[src/rtl/sweep_sequencer_if.sv]
// Signal bundle between the sweep sequencer and its MMCM, sample FIFO, golden ROM and result store.
interface sweep_sequencer_if #(
  parameter int AddrWL = 11,
  parameter int DW     = 18
);
  logic              start;
  logic              abort;
  logic              cfg_req;
  logic [3:0]        cfg_step;
  logic              mmcm_lock;
  logic              dut_en;
  logic              fifo_clear;
  logic              fifo_empty;
  logic              fifo_rd_en;
  logic [DW-1:0]     fifo_dout;
  logic [AddrWL-1:0] gold_addr;
  logic [DW-1:0]     gold_data;
  logic              res_we;
  logic [3:0]        res_addr;
  logic [AddrWL:0]   res_data;
  logic              busy;
  logic              done;

  modport master (
    input  start, abort, mmcm_lock, fifo_empty, fifo_dout, gold_data,
    output cfg_req, cfg_step, dut_en, fifo_clear, fifo_rd_en, gold_addr,
           res_we, res_addr, res_data, busy, done
  );

  modport slave (
    output start, abort, mmcm_lock, fifo_empty, fifo_dout, gold_data,
    input  cfg_req, cfg_step, dut_en, fifo_clear, fifo_rd_en, gold_addr,
           res_we, res_addr, res_data, busy, done
  );
endinterface

[src/rtl/sweep_sequencer.sv]
// Frequency-sweep sequencer: per step reconfigures the MMCM, flushes the FIFO, compares one run of
// DUT samples against the golden ROM and writes the per-step error count.
module sweep_sequencer #(
  parameter int AddrWL  = 11,
  parameter int DW      = 18,
  parameter int NSTEP   = 16,
  parameter int LOCK_TO = 65535,
  parameter int RUN_TO  = 1048575
) (
  input logic               clk,
  input logic               nrst,
  sweep_sequencer_if.master bus
);
  localparam int CW  = AddrWL + 1;
  localparam int WCW = ($clog2(LOCK_TO + 1) > 5) ? $clog2(LOCK_TO + 1) : 5;
  localparam int RCW = ($clog2(RUN_TO + 1) > 1) ? $clog2(RUN_TO + 1) : 1;
  localparam logic [CW-1:0]  NSAMP     = {1'b1, {AddrWL{1'b0}}};
  localparam logic [WCW-1:0] LOCK_LIM  = WCW'(LOCK_TO);
  localparam logic [WCW-1:0] LOCK_IGN  = WCW'(8);
  localparam logic [WCW-1:0] CLR_END   = WCW'(15);
  localparam logic [RCW-1:0] RUN_LIM   = RCW'(RUN_TO);
  localparam logic [3:0]     LAST_STEP = 4'(NSTEP - 1);

  typedef enum logic [2:0] {
    IDLE      = 3'd0,
    CFG       = 3'd1,
    WAIT_LOCK = 3'd2,
    CLEAR     = 3'd3,
    RUN       = 3'd4,
    REPORT    = 3'd5,
    FIN       = 3'd6
  } state_t;

  state_t         r_state, w_nxt;
  logic           r_rst_sync;
  logic [3:0]     r_step, w_step;
  logic [WCW-1:0] r_wait_cnt, w_wait_cnt;
  logic [RCW-1:0] r_wd_cnt, w_wd_cnt;
  logic [CW-1:0]  r_rd_cnt, w_rd_cnt;
  logic [CW-1:0]  r_err, w_err, w_err_cmp;
  logic           r_rd_vld, r_cfg_req, r_dut_en, r_fifo_clear, r_res_we, r_busy;
  logic           r_done, w_done;
  logic           w_rd_en, w_mis, w_wd_exp;

  assign w_wd_exp  = (r_state == RUN) && (r_wd_cnt >= RUN_LIM);
  assign w_mis     = r_rd_vld && (bus.fifo_dout != bus.gold_data);
  assign w_err_cmp = (w_mis && (r_err != NSAMP)) ? r_err + CW'(1'b1) : r_err;
  assign w_rd_en   = (r_state == RUN) && !bus.abort && !bus.fifo_empty &&
                     (r_rd_cnt < NSAMP) && !w_wd_exp;

  // Next-state and counter update logic; held in reset until the release flop has seen nrst high.
  always_comb begin
    w_nxt      = r_state;
    w_step     = r_step;
    w_wait_cnt = '0;
    w_wd_cnt   = r_wd_cnt;
    w_rd_cnt   = r_rd_cnt;
    w_err      = r_err;
    w_done     = r_done;
    if (!r_rst_sync) begin
      w_nxt    = IDLE;
      w_step   = 4'd0;
      w_wd_cnt = '0;
      w_rd_cnt = '0;
      w_err    = '0;
      w_done   = 1'b0;
    end else if ((r_state != IDLE) && bus.abort) begin
      w_nxt = IDLE;
    end else begin
      case (r_state)
        IDLE: begin
          if (bus.start && !bus.abort) begin
            w_nxt  = CFG;
            w_step = 4'd0;
            w_done = 1'b0;
          end else begin
            w_nxt = IDLE;
          end
        end
        CFG: w_nxt = WAIT_LOCK;
        WAIT_LOCK: begin
          if ((r_wait_cnt >= LOCK_IGN) && bus.mmcm_lock) begin
            w_nxt = CLEAR;
          end else if (r_wait_cnt >= LOCK_LIM) begin
            w_nxt = REPORT;
            w_err = NSAMP;
          end else begin
            w_wait_cnt = r_wait_cnt + WCW'(1'b1);
          end
        end
        CLEAR: begin
          if (r_wait_cnt == CLR_END) begin
            w_nxt    = RUN;
            w_rd_cnt = '0;
            w_err    = '0;
            w_wd_cnt = '0;
          end else begin
            w_wait_cnt = r_wait_cnt + WCW'(1'b1);
          end
        end
        RUN: begin
          w_err = w_err_cmp;
          if (w_rd_en) begin
            w_rd_cnt = r_rd_cnt + CW'(1'b1);
            w_wd_cnt = '0;
          end else begin
            w_wd_cnt = r_wd_cnt + RCW'(1'b1);
          end
          // A stalled FIFO counts every sample never delivered as an error.
          if (w_wd_exp) begin
            w_err = w_err_cmp + (NSAMP - r_rd_cnt);
            w_nxt = REPORT;
          end else if (r_rd_vld && (r_rd_cnt == NSAMP)) begin
            w_nxt = REPORT;
          end else begin
            w_nxt = RUN;
          end
        end
        REPORT: begin
          if (r_step == LAST_STEP) begin
            w_nxt = FIN;
          end else begin
            w_step = r_step + 4'd1;
            w_nxt  = CFG;
          end
        end
        FIN: begin
          w_nxt  = IDLE;
          w_done = 1'b1;
        end
        default: w_nxt = IDLE;
      endcase
    end
  end

  // Reset release flop: logic leaves reset on the second edge after nrst rises.
  always_ff @(posedge clk or negedge nrst) begin
    if (!nrst) r_rst_sync <= 1'b0;
    else       r_rst_sync <= 1'b1;
  end

  // State register.
  always_ff @(posedge clk or negedge nrst) begin
    if (!nrst) r_state <= IDLE;
    else       r_state <= w_nxt;
  end

  // Counters and outputs decoded from the next state so they align with the state they describe.
  always_ff @(posedge clk or negedge nrst) begin
    if (!nrst) begin
      r_step       <= 4'd0;
      r_wait_cnt   <= '0;
      r_wd_cnt     <= '0;
      r_rd_cnt     <= '0;
      r_err        <= '0;
      r_rd_vld     <= 1'b0;
      r_cfg_req    <= 1'b0;
      r_dut_en     <= 1'b0;
      r_fifo_clear <= 1'b0;
      r_res_we     <= 1'b0;
      r_busy       <= 1'b0;
      r_done       <= 1'b0;
    end else begin
      r_step       <= w_step;
      r_wait_cnt   <= w_wait_cnt;
      r_wd_cnt     <= w_wd_cnt;
      r_rd_cnt     <= w_rd_cnt;
      r_err        <= w_err;
      r_rd_vld     <= w_rd_en;
      r_cfg_req    <= (w_nxt == CFG);
      r_dut_en     <= (w_nxt == RUN);
      r_fifo_clear <= (w_nxt == CLEAR);
      r_res_we     <= (w_nxt == REPORT);
      r_busy       <= (w_nxt != IDLE);
      r_done       <= w_done;
    end
  end

  assign bus.cfg_req    = r_cfg_req;
  assign bus.cfg_step   = r_step;
  assign bus.dut_en     = r_dut_en;
  assign bus.fifo_clear = r_fifo_clear;
  assign bus.fifo_rd_en = w_rd_en;
  assign bus.gold_addr  = r_rd_cnt[AddrWL-1:0];
  assign bus.res_we     = r_res_we;
  assign bus.res_addr   = r_step;
  assign bus.res_data   = r_err;
  assign bus.busy       = r_busy;
  assign bus.done       = r_done;
endmodule

[src/flat_wrapper.sv]
// flat-port wrapper written by rule: the top's interface ports become plain ports
module sweep_sequencer_flat 
#(
  parameter int AddrWL  = 11,
  parameter int DW      = 18,
  parameter int NSTEP   = 16,
  parameter int LOCK_TO = 65535,
  parameter int RUN_TO  = 1048575
)
  (clk, nrst, bus_start, bus_abort, bus_mmcm_lock, bus_fifo_empty, bus_fifo_dout, bus_gold_data, bus_cfg_req, bus_cfg_step, bus_dut_en, bus_fifo_clear, bus_fifo_rd_en, bus_gold_addr, bus_res_we, bus_res_addr, bus_res_data, bus_busy, bus_done);
  sweep_sequencer_if #(.AddrWL(AddrWL), .DW(DW)) bus_i ();
  input logic clk;
  input logic nrst;
  input wire logic [$bits(bus_i.start)-1:0] bus_start;
  input wire logic [$bits(bus_i.abort)-1:0] bus_abort;
  input wire logic [$bits(bus_i.mmcm_lock)-1:0] bus_mmcm_lock;
  input wire logic [$bits(bus_i.fifo_empty)-1:0] bus_fifo_empty;
  input wire logic [$bits(bus_i.fifo_dout)-1:0] bus_fifo_dout;
  input wire logic [$bits(bus_i.gold_data)-1:0] bus_gold_data;
  output wire logic [$bits(bus_i.cfg_req)-1:0] bus_cfg_req;
  output wire logic [$bits(bus_i.cfg_step)-1:0] bus_cfg_step;
  output wire logic [$bits(bus_i.dut_en)-1:0] bus_dut_en;
  output wire logic [$bits(bus_i.fifo_clear)-1:0] bus_fifo_clear;
  output wire logic [$bits(bus_i.fifo_rd_en)-1:0] bus_fifo_rd_en;
  output wire logic [$bits(bus_i.gold_addr)-1:0] bus_gold_addr;
  output wire logic [$bits(bus_i.res_we)-1:0] bus_res_we;
  output wire logic [$bits(bus_i.res_addr)-1:0] bus_res_addr;
  output wire logic [$bits(bus_i.res_data)-1:0] bus_res_data;
  output wire logic [$bits(bus_i.busy)-1:0] bus_busy;
  output wire logic [$bits(bus_i.done)-1:0] bus_done;
  assign bus_i.start = bus_start;
  assign bus_i.abort = bus_abort;
  assign bus_i.mmcm_lock = bus_mmcm_lock;
  assign bus_i.fifo_empty = bus_fifo_empty;
  assign bus_i.fifo_dout = bus_fifo_dout;
  assign bus_i.gold_data = bus_gold_data;
  assign bus_cfg_req = bus_i.cfg_req;
  assign bus_cfg_step = bus_i.cfg_step;
  assign bus_dut_en = bus_i.dut_en;
  assign bus_fifo_clear = bus_i.fifo_clear;
  assign bus_fifo_rd_en = bus_i.fifo_rd_en;
  assign bus_gold_addr = bus_i.gold_addr;
  assign bus_res_we = bus_i.res_we;
  assign bus_res_addr = bus_i.res_addr;
  assign bus_res_data = bus_i.res_data;
  assign bus_busy = bus_i.busy;
  assign bus_done = bus_i.done;
  sweep_sequencer #(.AddrWL(AddrWL), .DW(DW), .NSTEP(NSTEP), .LOCK_TO(LOCK_TO), .RUN_TO(RUN_TO)) u_core (.clk(clk), .nrst(nrst), .bus(bus_i));
endmodule
[config.mk]
export PLATFORM = asap7
export DESIGN_NAME = sweep_sequencer_flat
export DESIGN_NICKNAME = d
export VERILOG_FILES = /design/src/rtl/sweep_sequencer_if.sv /design/src/rtl/sweep_sequencer.sv /design/src/flat_wrapper.sv
export SDC_FILE = /design/constraint.sdc
export NUM_CORES = 1
export LEC_CHECK = 0
export ABC_CLOCK_PERIOD_IN_PS = 460
export BUFFER_PORTS_ARGS = -buffer_cell BUFx4_ASAP7_75t_R
export CORE_MARGIN = 1
export CORE_UTILIZATION = 60
export CORNER = BC
export CTS_CLUSTER_SIZE = 30
export DETAILED_ROUTE_END_ITERATION = 10
export HOLD_SLACK_MARGIN = 15.0
export PLACE_DENSITY = 0.93
export SYNTH_ARGS = -nofsm -noshare
export SYNTH_HDL_FRONTEND = slang
export SYNTH_SLANG_ARGS = --single-unit
export TNS_END_PERCENT = 100
[constraint.sdc]
# times in ps, capacitances in fF
create_clock -name clk -period 460 [get_ports clk]
set_clock_uncertainty 15 [all_clocks]
set_input_delay 69 -clock clk [delete_from_list [all_inputs] [get_ports clk]]
set_output_delay 69 -clock clk [all_outputs]
set_load 1 [all_outputs]
==> metrics.txt, run 1 <==
status finished clean; CTS resizes 0; Syn Area/Cell 0.1337 um^2; leakage power 57.80 nW; chip height 13.83 um; CTS sink cnt 75; pin count of the biggest net entering global routing 76; setup ws final 11.83 ps; crit path max-delay cell type DFFASRHQNx1; part of the Yosys area used for sequential elements 0.3386; GP Congestion 0.5630; Inst Count DP 842; Top FF cell, synth DFFASRHQNx1; antenna-violating nets left 0; FILL cells 653; CTS tree done; die width 13.83 um; first-pass GRT wire length 2.721 mm; Tot Pwr 388.1 uW; Detailed Routing Iterations Pass 1 4; num rows 43; antenna fix cells 0; post-synthesis cell area 83.97 um^2; CP Max Fanout 4; core box area 136.7 um^2; Worst R2R Start u_core.bus.res_data[6]; DRC 0; CP cell instances AND4x1 > AND5x1 > NOR2x1 > OA31x2 > AND2x2 > XNOR2x2 > NAND2x1 > FAx1 > AND2x2 > AO32x1 > OA21x2 > OR4x1 > AO31x2 > AO21x1 > MAJx2 > XNOR2x1 > AOI211x1; period utilization 0.9743; Multi-input gate area 48.67 um^2; R2R cell count 17; Yosys top cell area share 0.3386; CP Class reg2reg; Synth cell types 48; HPWL Detailed 1.297 mm; CP most frequent cell AND2x2; io pins 80; total grt overflow 0; starting density of the core 0.6144; unrepaired setup endpoints after global routing false; fraction of layout cells with a size suffix above 1 0.3640; Skew-Pair Late Insertion Delay 48 ps; Required @ worst endpoint 479 ps; peak per-stage delay on the critical path 55 ps; flop2flop setup slack 12 ps; Place WS -9.381 ps; Setup crit end kind flip-flop; Post-synth ARST share 1.000; H-tree level count 3; total global-route track usage 0.1075; Worst Hold Class in2async; Worst EP arrival 467 ps; hold buffers post-CTS 0; Nets 811; Post-CTS Setup Inserts 0; PD cells 3989 mW/mm^2; drt wl/cell 1.950 um; FF-to-FF End u_core.bus.res_data[11]; die area 191.2 um^2; peak supply drop 2.037 mV; Max-Cap Viols 0; Reg clk slew, reported paths 19 ps; vias in the first global route 5872; Final setup viols 0; Post-Route WL 1.673 mm; worst slew margin relative to its limit 0.2081; non-filler cells, final 858; root buffer selected by CTS BUFx4; synthesis-to-finish area growth 15.87%; PortBufs 79; post-layout util 0.7119; Hold Vio Cnt, Final 0; detailed-route via count 6335; Post-Synthesis Cells 628; Max Transition Viols Final 0; Yosys reg bits 75; f_max 2231 MHz; initial drt markers 136; Synth Warn # 1; Startpoint Class flip-flop; register area 28.43 um^2; synth top area cells DFFASRHQNx1 (34%), XNOR2x2 (5.2%), XOR2x2 (5.0%), OAI21x1 (4.2%), NAND2x1 (4.0%); post-layout min period 448.2 ps; largest area contributor in the netlist DFFASRHQNx1; clk buf depth 2; Worst-Margin Slew 253.4 ps; number of CTS-inserted buffers 9; Via density 7.383
state kept, by name, summed over array words and instances (netlist names), 3 cells and up:
register,cells
u_core.r_state,3
u_core.bus.cfg_step,4
u_core.r_wd_cnt,20
u_core.r_rd_cnt,12
u_core.r_wait_cnt,16
u_core.bus.res_data,12
worst max path at each step:
stage / endpoint / startpoint / cells after the start
2_1_floorplan: u_core.bus.res_data[10] / bus_gold_data[1] / 18
3_3_place_gp: u_core.bus.res_data[10] / bus_fifo_dout[3] / 19
3_5_place_dp: u_core.bus.res_data[10] / bus_fifo_dout[12] / 18
4_1_cts: u_core.bus.res_data[11] / u_core.bus.res_data[6] / 17
5_1_grt: u_core.bus.res_data[10] / u_core.bus.res_data[6] / 16
6_report: u_core.bus.res_data[11] / u_core.bus.res_data[6] / 17
stage by stage:
step	cell area [um^2]	setup TNS, ps	hold slack, ps
6_report	97.29	0	13.33
5_1_grt	97.29	0	30.45
2_1_floorplan	87.25	0	26.16
3_5_place_dp	95.50	-17.09	27.98
3_3_place_gp	95.50	-6.438	28.26
4_1_cts	97.29	0	28.28
synth_stat cells, types with 21 or more instances:
cell type	instances
NOR2x1	21
AO21x1	29
BUFx2	31
XNOR2x2	27
AND3x1	36
INVx1	67
XOR2x2	26
NAND2x1	38
OR4x1	21
OR2x2	22
OA21x2	26
AND2x2	26
DFFASRHQNx1	75
OAI21x1	30
OR3x1	37
per-layer routing:
layer / GRT usage / vias up / wire [um] / part of all wire
M1: - / 2352 / - / -
M2: 0.2378 / 3446 / 572 / 0.34
M3: 0.2275 / 465 / 862 / 0.52
M4: 0.02968 / 72 / 182 / 0.11
M5: 0.02839 / 0 / 55 / 0.033
M6: 0 / 0 / 0 / 0
M7: 0 / - / 0 / 0
power breakdown:
group / total (mW) / switching, mW / internal [mW]
sequential: 0.142 / 0.00386 / 0.139
combinational: 0.0691 / 0.0350 / 0.0340
clock: 0.177 / 0.0942 / 0.0823
cells by family (layout without fill, tap and decap cells):
logic type	after synthesis	count (layout)	share of synthesized area
xor+xnor	55	55	0.1054
compound gates	140	140	0.1938
other cells	1	76	0.0005209
simple gates	238	238	0.2662
fa+ha+maj	8	8	0.01424
buf+inv	111	180	0.08126
flops	75	75	0.3386
area by class of cell:
class	count	share of cell area
multi-input combinational	441	0.5002
sequential	75	0.2922
clock buffer	11	0.01424
inverter	67	0.03012
clock inverter	5	0.004196
tie	76	0.03417
tap	86	0.02578
timing repair buffer	97	0.09906
worst max-delay path: cells and delay by family, from the launching register on:
family | cells | cell delay [ps]
flip-flops | 1 | 55
AO/OA/AOI/OAI | 6 | 109
XOR/XNOR | 2 | 37
adder cells (fa/ha/maj) | 2 | 50
AND/OR/NAND/NOR | 7 | 164
layout by cell type, fill, tap and decap left out, types with 3 or more instances in the layout:
master	n
NAND2x1	38
XOR2x2	26
AO22x1	4
AO221x1	4
DFFASRHQNx1	75
INVx1	67
AND3x1	36
NOR3x1	3
AND5x1	7
OR3x2	5
AND4x1	9
OAI21x1	30
AOI21x1	5
OA211x2	11
OR2x2	22
OAI22x1	10
OA21x2	26
XNOR2x2	27
AND2x2	26
OR4x2	3
INVx3	3
OR3x1	37
MAJx2	6
AO31x2	3
OR4x1	21
BUFx4	88
TIEHIx1	76
AO21x1	29
NOR2x1	21
AO21x2	3
AO32x1	8
BUFx3	18
Note: power is estimated with default switching activity, not from simulation.
==> run 2, diff against run 1 <==
--- a/config.mk
+++ b/config.mk
@@ -5,15 +5,15 @@
 export SDC_FILE = /design/constraint.sdc
 export NUM_CORES = 1
 export LEC_CHECK = 0
-export ABC_CLOCK_PERIOD_IN_PS = 460
+export ABC_CLOCK_PERIOD_IN_PS = 400
 export BUFFER_PORTS_ARGS = -buffer_cell BUFx4_ASAP7_75t_R
 export CORE_MARGIN = 1
-export CORE_UTILIZATION = 60
+export CORE_UTILIZATION = 54
 export CORNER = BC
 export CTS_CLUSTER_SIZE = 30
 export DETAILED_ROUTE_END_ITERATION = 10
 export HOLD_SLACK_MARGIN = 15.0
-export PLACE_DENSITY = 0.93
+export PLACE_DENSITY = 0.89
 export SYNTH_ARGS = -nofsm -noshare
 export SYNTH_HDL_FRONTEND = slang
 export SYNTH_SLANG_ARGS = --single-unit
==> constraint.sdc (replaced) <==
# times in ps, capacitances in fF
create_clock -name clk -period 400 [get_ports clk]
set_clock_uncertainty 15 [all_clocks]
set_input_delay 60 -clock clk [delete_from_list [all_inputs] [get_ports clk]]
set_output_delay 60 -clock clk [all_outputs]
set_load 1 [all_outputs]
==> run 2 against run 1 <==
Critical path depth stayed put. Utilization decreased by 4.5 points. Worst setup slack lost 43 ps. Global-route usage fell by 0.47 points. Combinational power grew 19%. Sequential share of layout area decreased by 0.95 points. Via count increased by 2.0%. The run now ends with setup timing unresolved.
==> metrics.txt, run 2 (synthesis gave the netlist of run 1 again) <==
fraction of layout cells with a size suffix above 1 0.3928 (+0.02882); non-filler cells, final 897 (+4.5%); setup ws final -31.06 ps (-42.89 ps); Top Registers u_core.r_wd_cnt: 20 flops, u_core.r_wait_cnt: 16 flops; HPWL Detailed 1.370 mm (+5.6%); Largest register FFs 20 (unchanged); initial drt markers 194 (+43%); Post-Route WL 1.747 mm (+4.4%); H-tree level count 3 (unchanged); Startpoint Class flip-flop; num rows 45 (+4.7%); status finished, violations left; Worst Hold Class in2async; number of CTS-inserted buffers 9 (unchanged); PortBufs 79 (unchanged); Max Transition Viols Final 0 (unchanged); peak supply drop 1.925 mV (-5.5%); leakage power 62.13 nW (+7.5%); Internal Pwr Total 282.5 uW (+11%); sequential share of power 0.377 (+0.010); commonest non-fill, non-tap cells in the layout BUFx4 (88), TIEHIx1 (76), DFFASRHQNx1 (75); Hold Vio Cnt, Final 0 (unchanged); clock network fraction of design power 0.434 (-0.021); Skew-Pair Late Insertion Delay 48 ps (about the same); worst slew margin relative to its limit 0.4760 (+0.2679); period utilization 1.078 (+0.1034); combinational share of power 0.189 (+0.011); CTS tree done; switch share 0.3490 (+0.005987); CP Max Fanout 4 (unchanged); synthesis-to-finish area growth 19.76%; GP Congestion 0.6134 (+9.0%); Nets 846 (+4.3%); Max-Cap Viols 0 (unchanged); unrepaired setup endpoints after global routing true; CP bufs+invs 0 (unchanged); WL M2 592 um (+3.5%); Top reg by flops u_core.r_wd_cnt; sw power 151.5 uW (+14%); f_max 2320 MHz (+4.0%); CP Class reg2reg; first-pass GRT wire length 2.869 mm (+5.4%); antenna-violating nets left 0 (unchanged); drt wl/cell 1.948 um (-0.12%); CTS sink cnt 75 (unchanged); die area 209.4 um^2 (+9.5%); CP most frequent cell FAx1; vias in the first global route 6129 (+4.4%); Final setup viols 7 (+7); detailed-route via count 6459 (+2.0%); pin count of the biggest net entering global routing 76 (unchanged); io pins 80 (unchanged); Detailed Routing Iterations Pass 1 4 (unchanged); DRC 0 (unchanged); routed wl M3 903 um (+4.8%); post-layout min period 431.1 ps (-17.11 ps); CP cell instances AND4x1 > AND5x2 > NOR2x1 > OA31x2 > AND2x4 > OR3x1 > AND2x2 > FAx1 > FAx1 > OA211x2 > OAI21x1 > AO32x1 > AOI22x1 > OR2x2 > AO21x1 > XNOR2x2 > AO21x2; Inst Count DP 876 (+4.0%); starting density of the core 0.5564 (-0.05793); root buffer selected by CTS BUFx4; Top delay family on crit path simple AND/OR/NAND/NOR gates; failing checks setup timing; Required @ worst endpoint 421 ps (-58 ps); Tot Pwr 434.0 uW (+12%); total global-route track usage 0.1028 (-0.004668); Worst EP arrival 452 ps (-15 ps); clk buf depth 2 (unchanged); peak per-stage delay on the critical path 47 ps (-8 ps); PD cells 4316 mW/mm^2 (+8.2%); core box area 150.9 um^2 (+10%); Via density 7.201 (-2.5%); Setup crit end kind flip-flop; Worst-Margin Slew 167.7 ps (-85.72 ps); Reg clk slew, reported paths 19 ps (about the same); M4 Wirelength 193 um (+6.0%); chip height 14.47 um (+4.6%); total grt overflow 0 (unchanged); commonest non-fill, non-tap cell in the layout BUFx4; antenna fix cells 0 (unchanged); die width 14.47 um (+4.6%); crit path max-delay cell type DFFASRHQNx1
-- run 2: worst paths after layout --
path / startpoint / endpoint / slack, ps / cells after the start
max: u_core.bus.res_data[10] / u_core.bus.res_data[10] / -31 / 17
min: nrst / u_core.r_wait_cnt[11] / 23 / 2
max reg2reg: u_core.bus.res_data[10] / u_core.bus.res_data[10] / -31 / 17
min in group clk: u_core.bus.cfg_step[3] / u_core.bus.cfg_step[3] / 28 / 1
max in group asynchronous: nrst / u_core.bus.res_data[2] / 297 / 2
min reg2reg: u_core.bus.cfg_step[3] / u_core.bus.cfg_step[3] / 28 / 1
-- run 2: stage by stage --
step           TNS, ps  setup slack, ps  hold slack, ps    util  area [um^2]
5_1_grt         -182.6           -39.64           24.99  0.6664        100.6
2_1_floorplan   -118.8           -40.16           26.16       -        87.39
6_report        -126.8           -31.06           22.94  0.6664        100.6
4_1_cts         -82.43           -26.46           21.20  0.6653        100.4
3_3_place_gp    -267.1           -55.16           28.72  0.6514        98.30
3_5_place_dp    -319.4           -62.47           28.20  0.6514        98.30
-- run 2: layout make-up --
type,instances,area (um^2)
sequential,75,28.43
inverter,67,2.931
clock inverter,5,0.4374
tie,76,3.324
clock buffer,11,1.225
multi-input combinational,441,48.90
fill,699,50.34
tap,90,2.624
timing repair buffer,132,12.68
-- run 2: metal layers --
metal  track usage  share of wire
M2          0.2287           0.34
M3          0.2185           0.52
M4         0.02207           0.11
M5         0.02986          0.033
M6               0              0
M7               0              0
-- run 2: power groups by stage --
| stage | sequential, mW | combinational (mW) | clock [mW] |
|---|---|---|---|
| after floorplan | 0.168 | 0.0537 | 0 |
| final | 0.163 | 0.0822 | 0.188 |
| after detailed placement | 0.169 | 0.0805 | 0 |
| after CTS | 0.164 | 0.0809 | 0.189 |
| after global placement | 0.168 | 0.0792 | 0 |
| after global routing | 0.164 | 0.0857 | 0.197 |
-- run 2: timing repair --
| item | 4_1_cts | 5_1_grt |
|---|---|---|
| gates resized for setup | 1 | 0 |
| pin swaps | 14 | 9 |
| setup buffers | 4 | 2 |
| endpoints found under the hold margin | 0 | 1 |
| hold buffers | 0 | 1 |
| endpoints found under the setup margin | 7 | 8 |
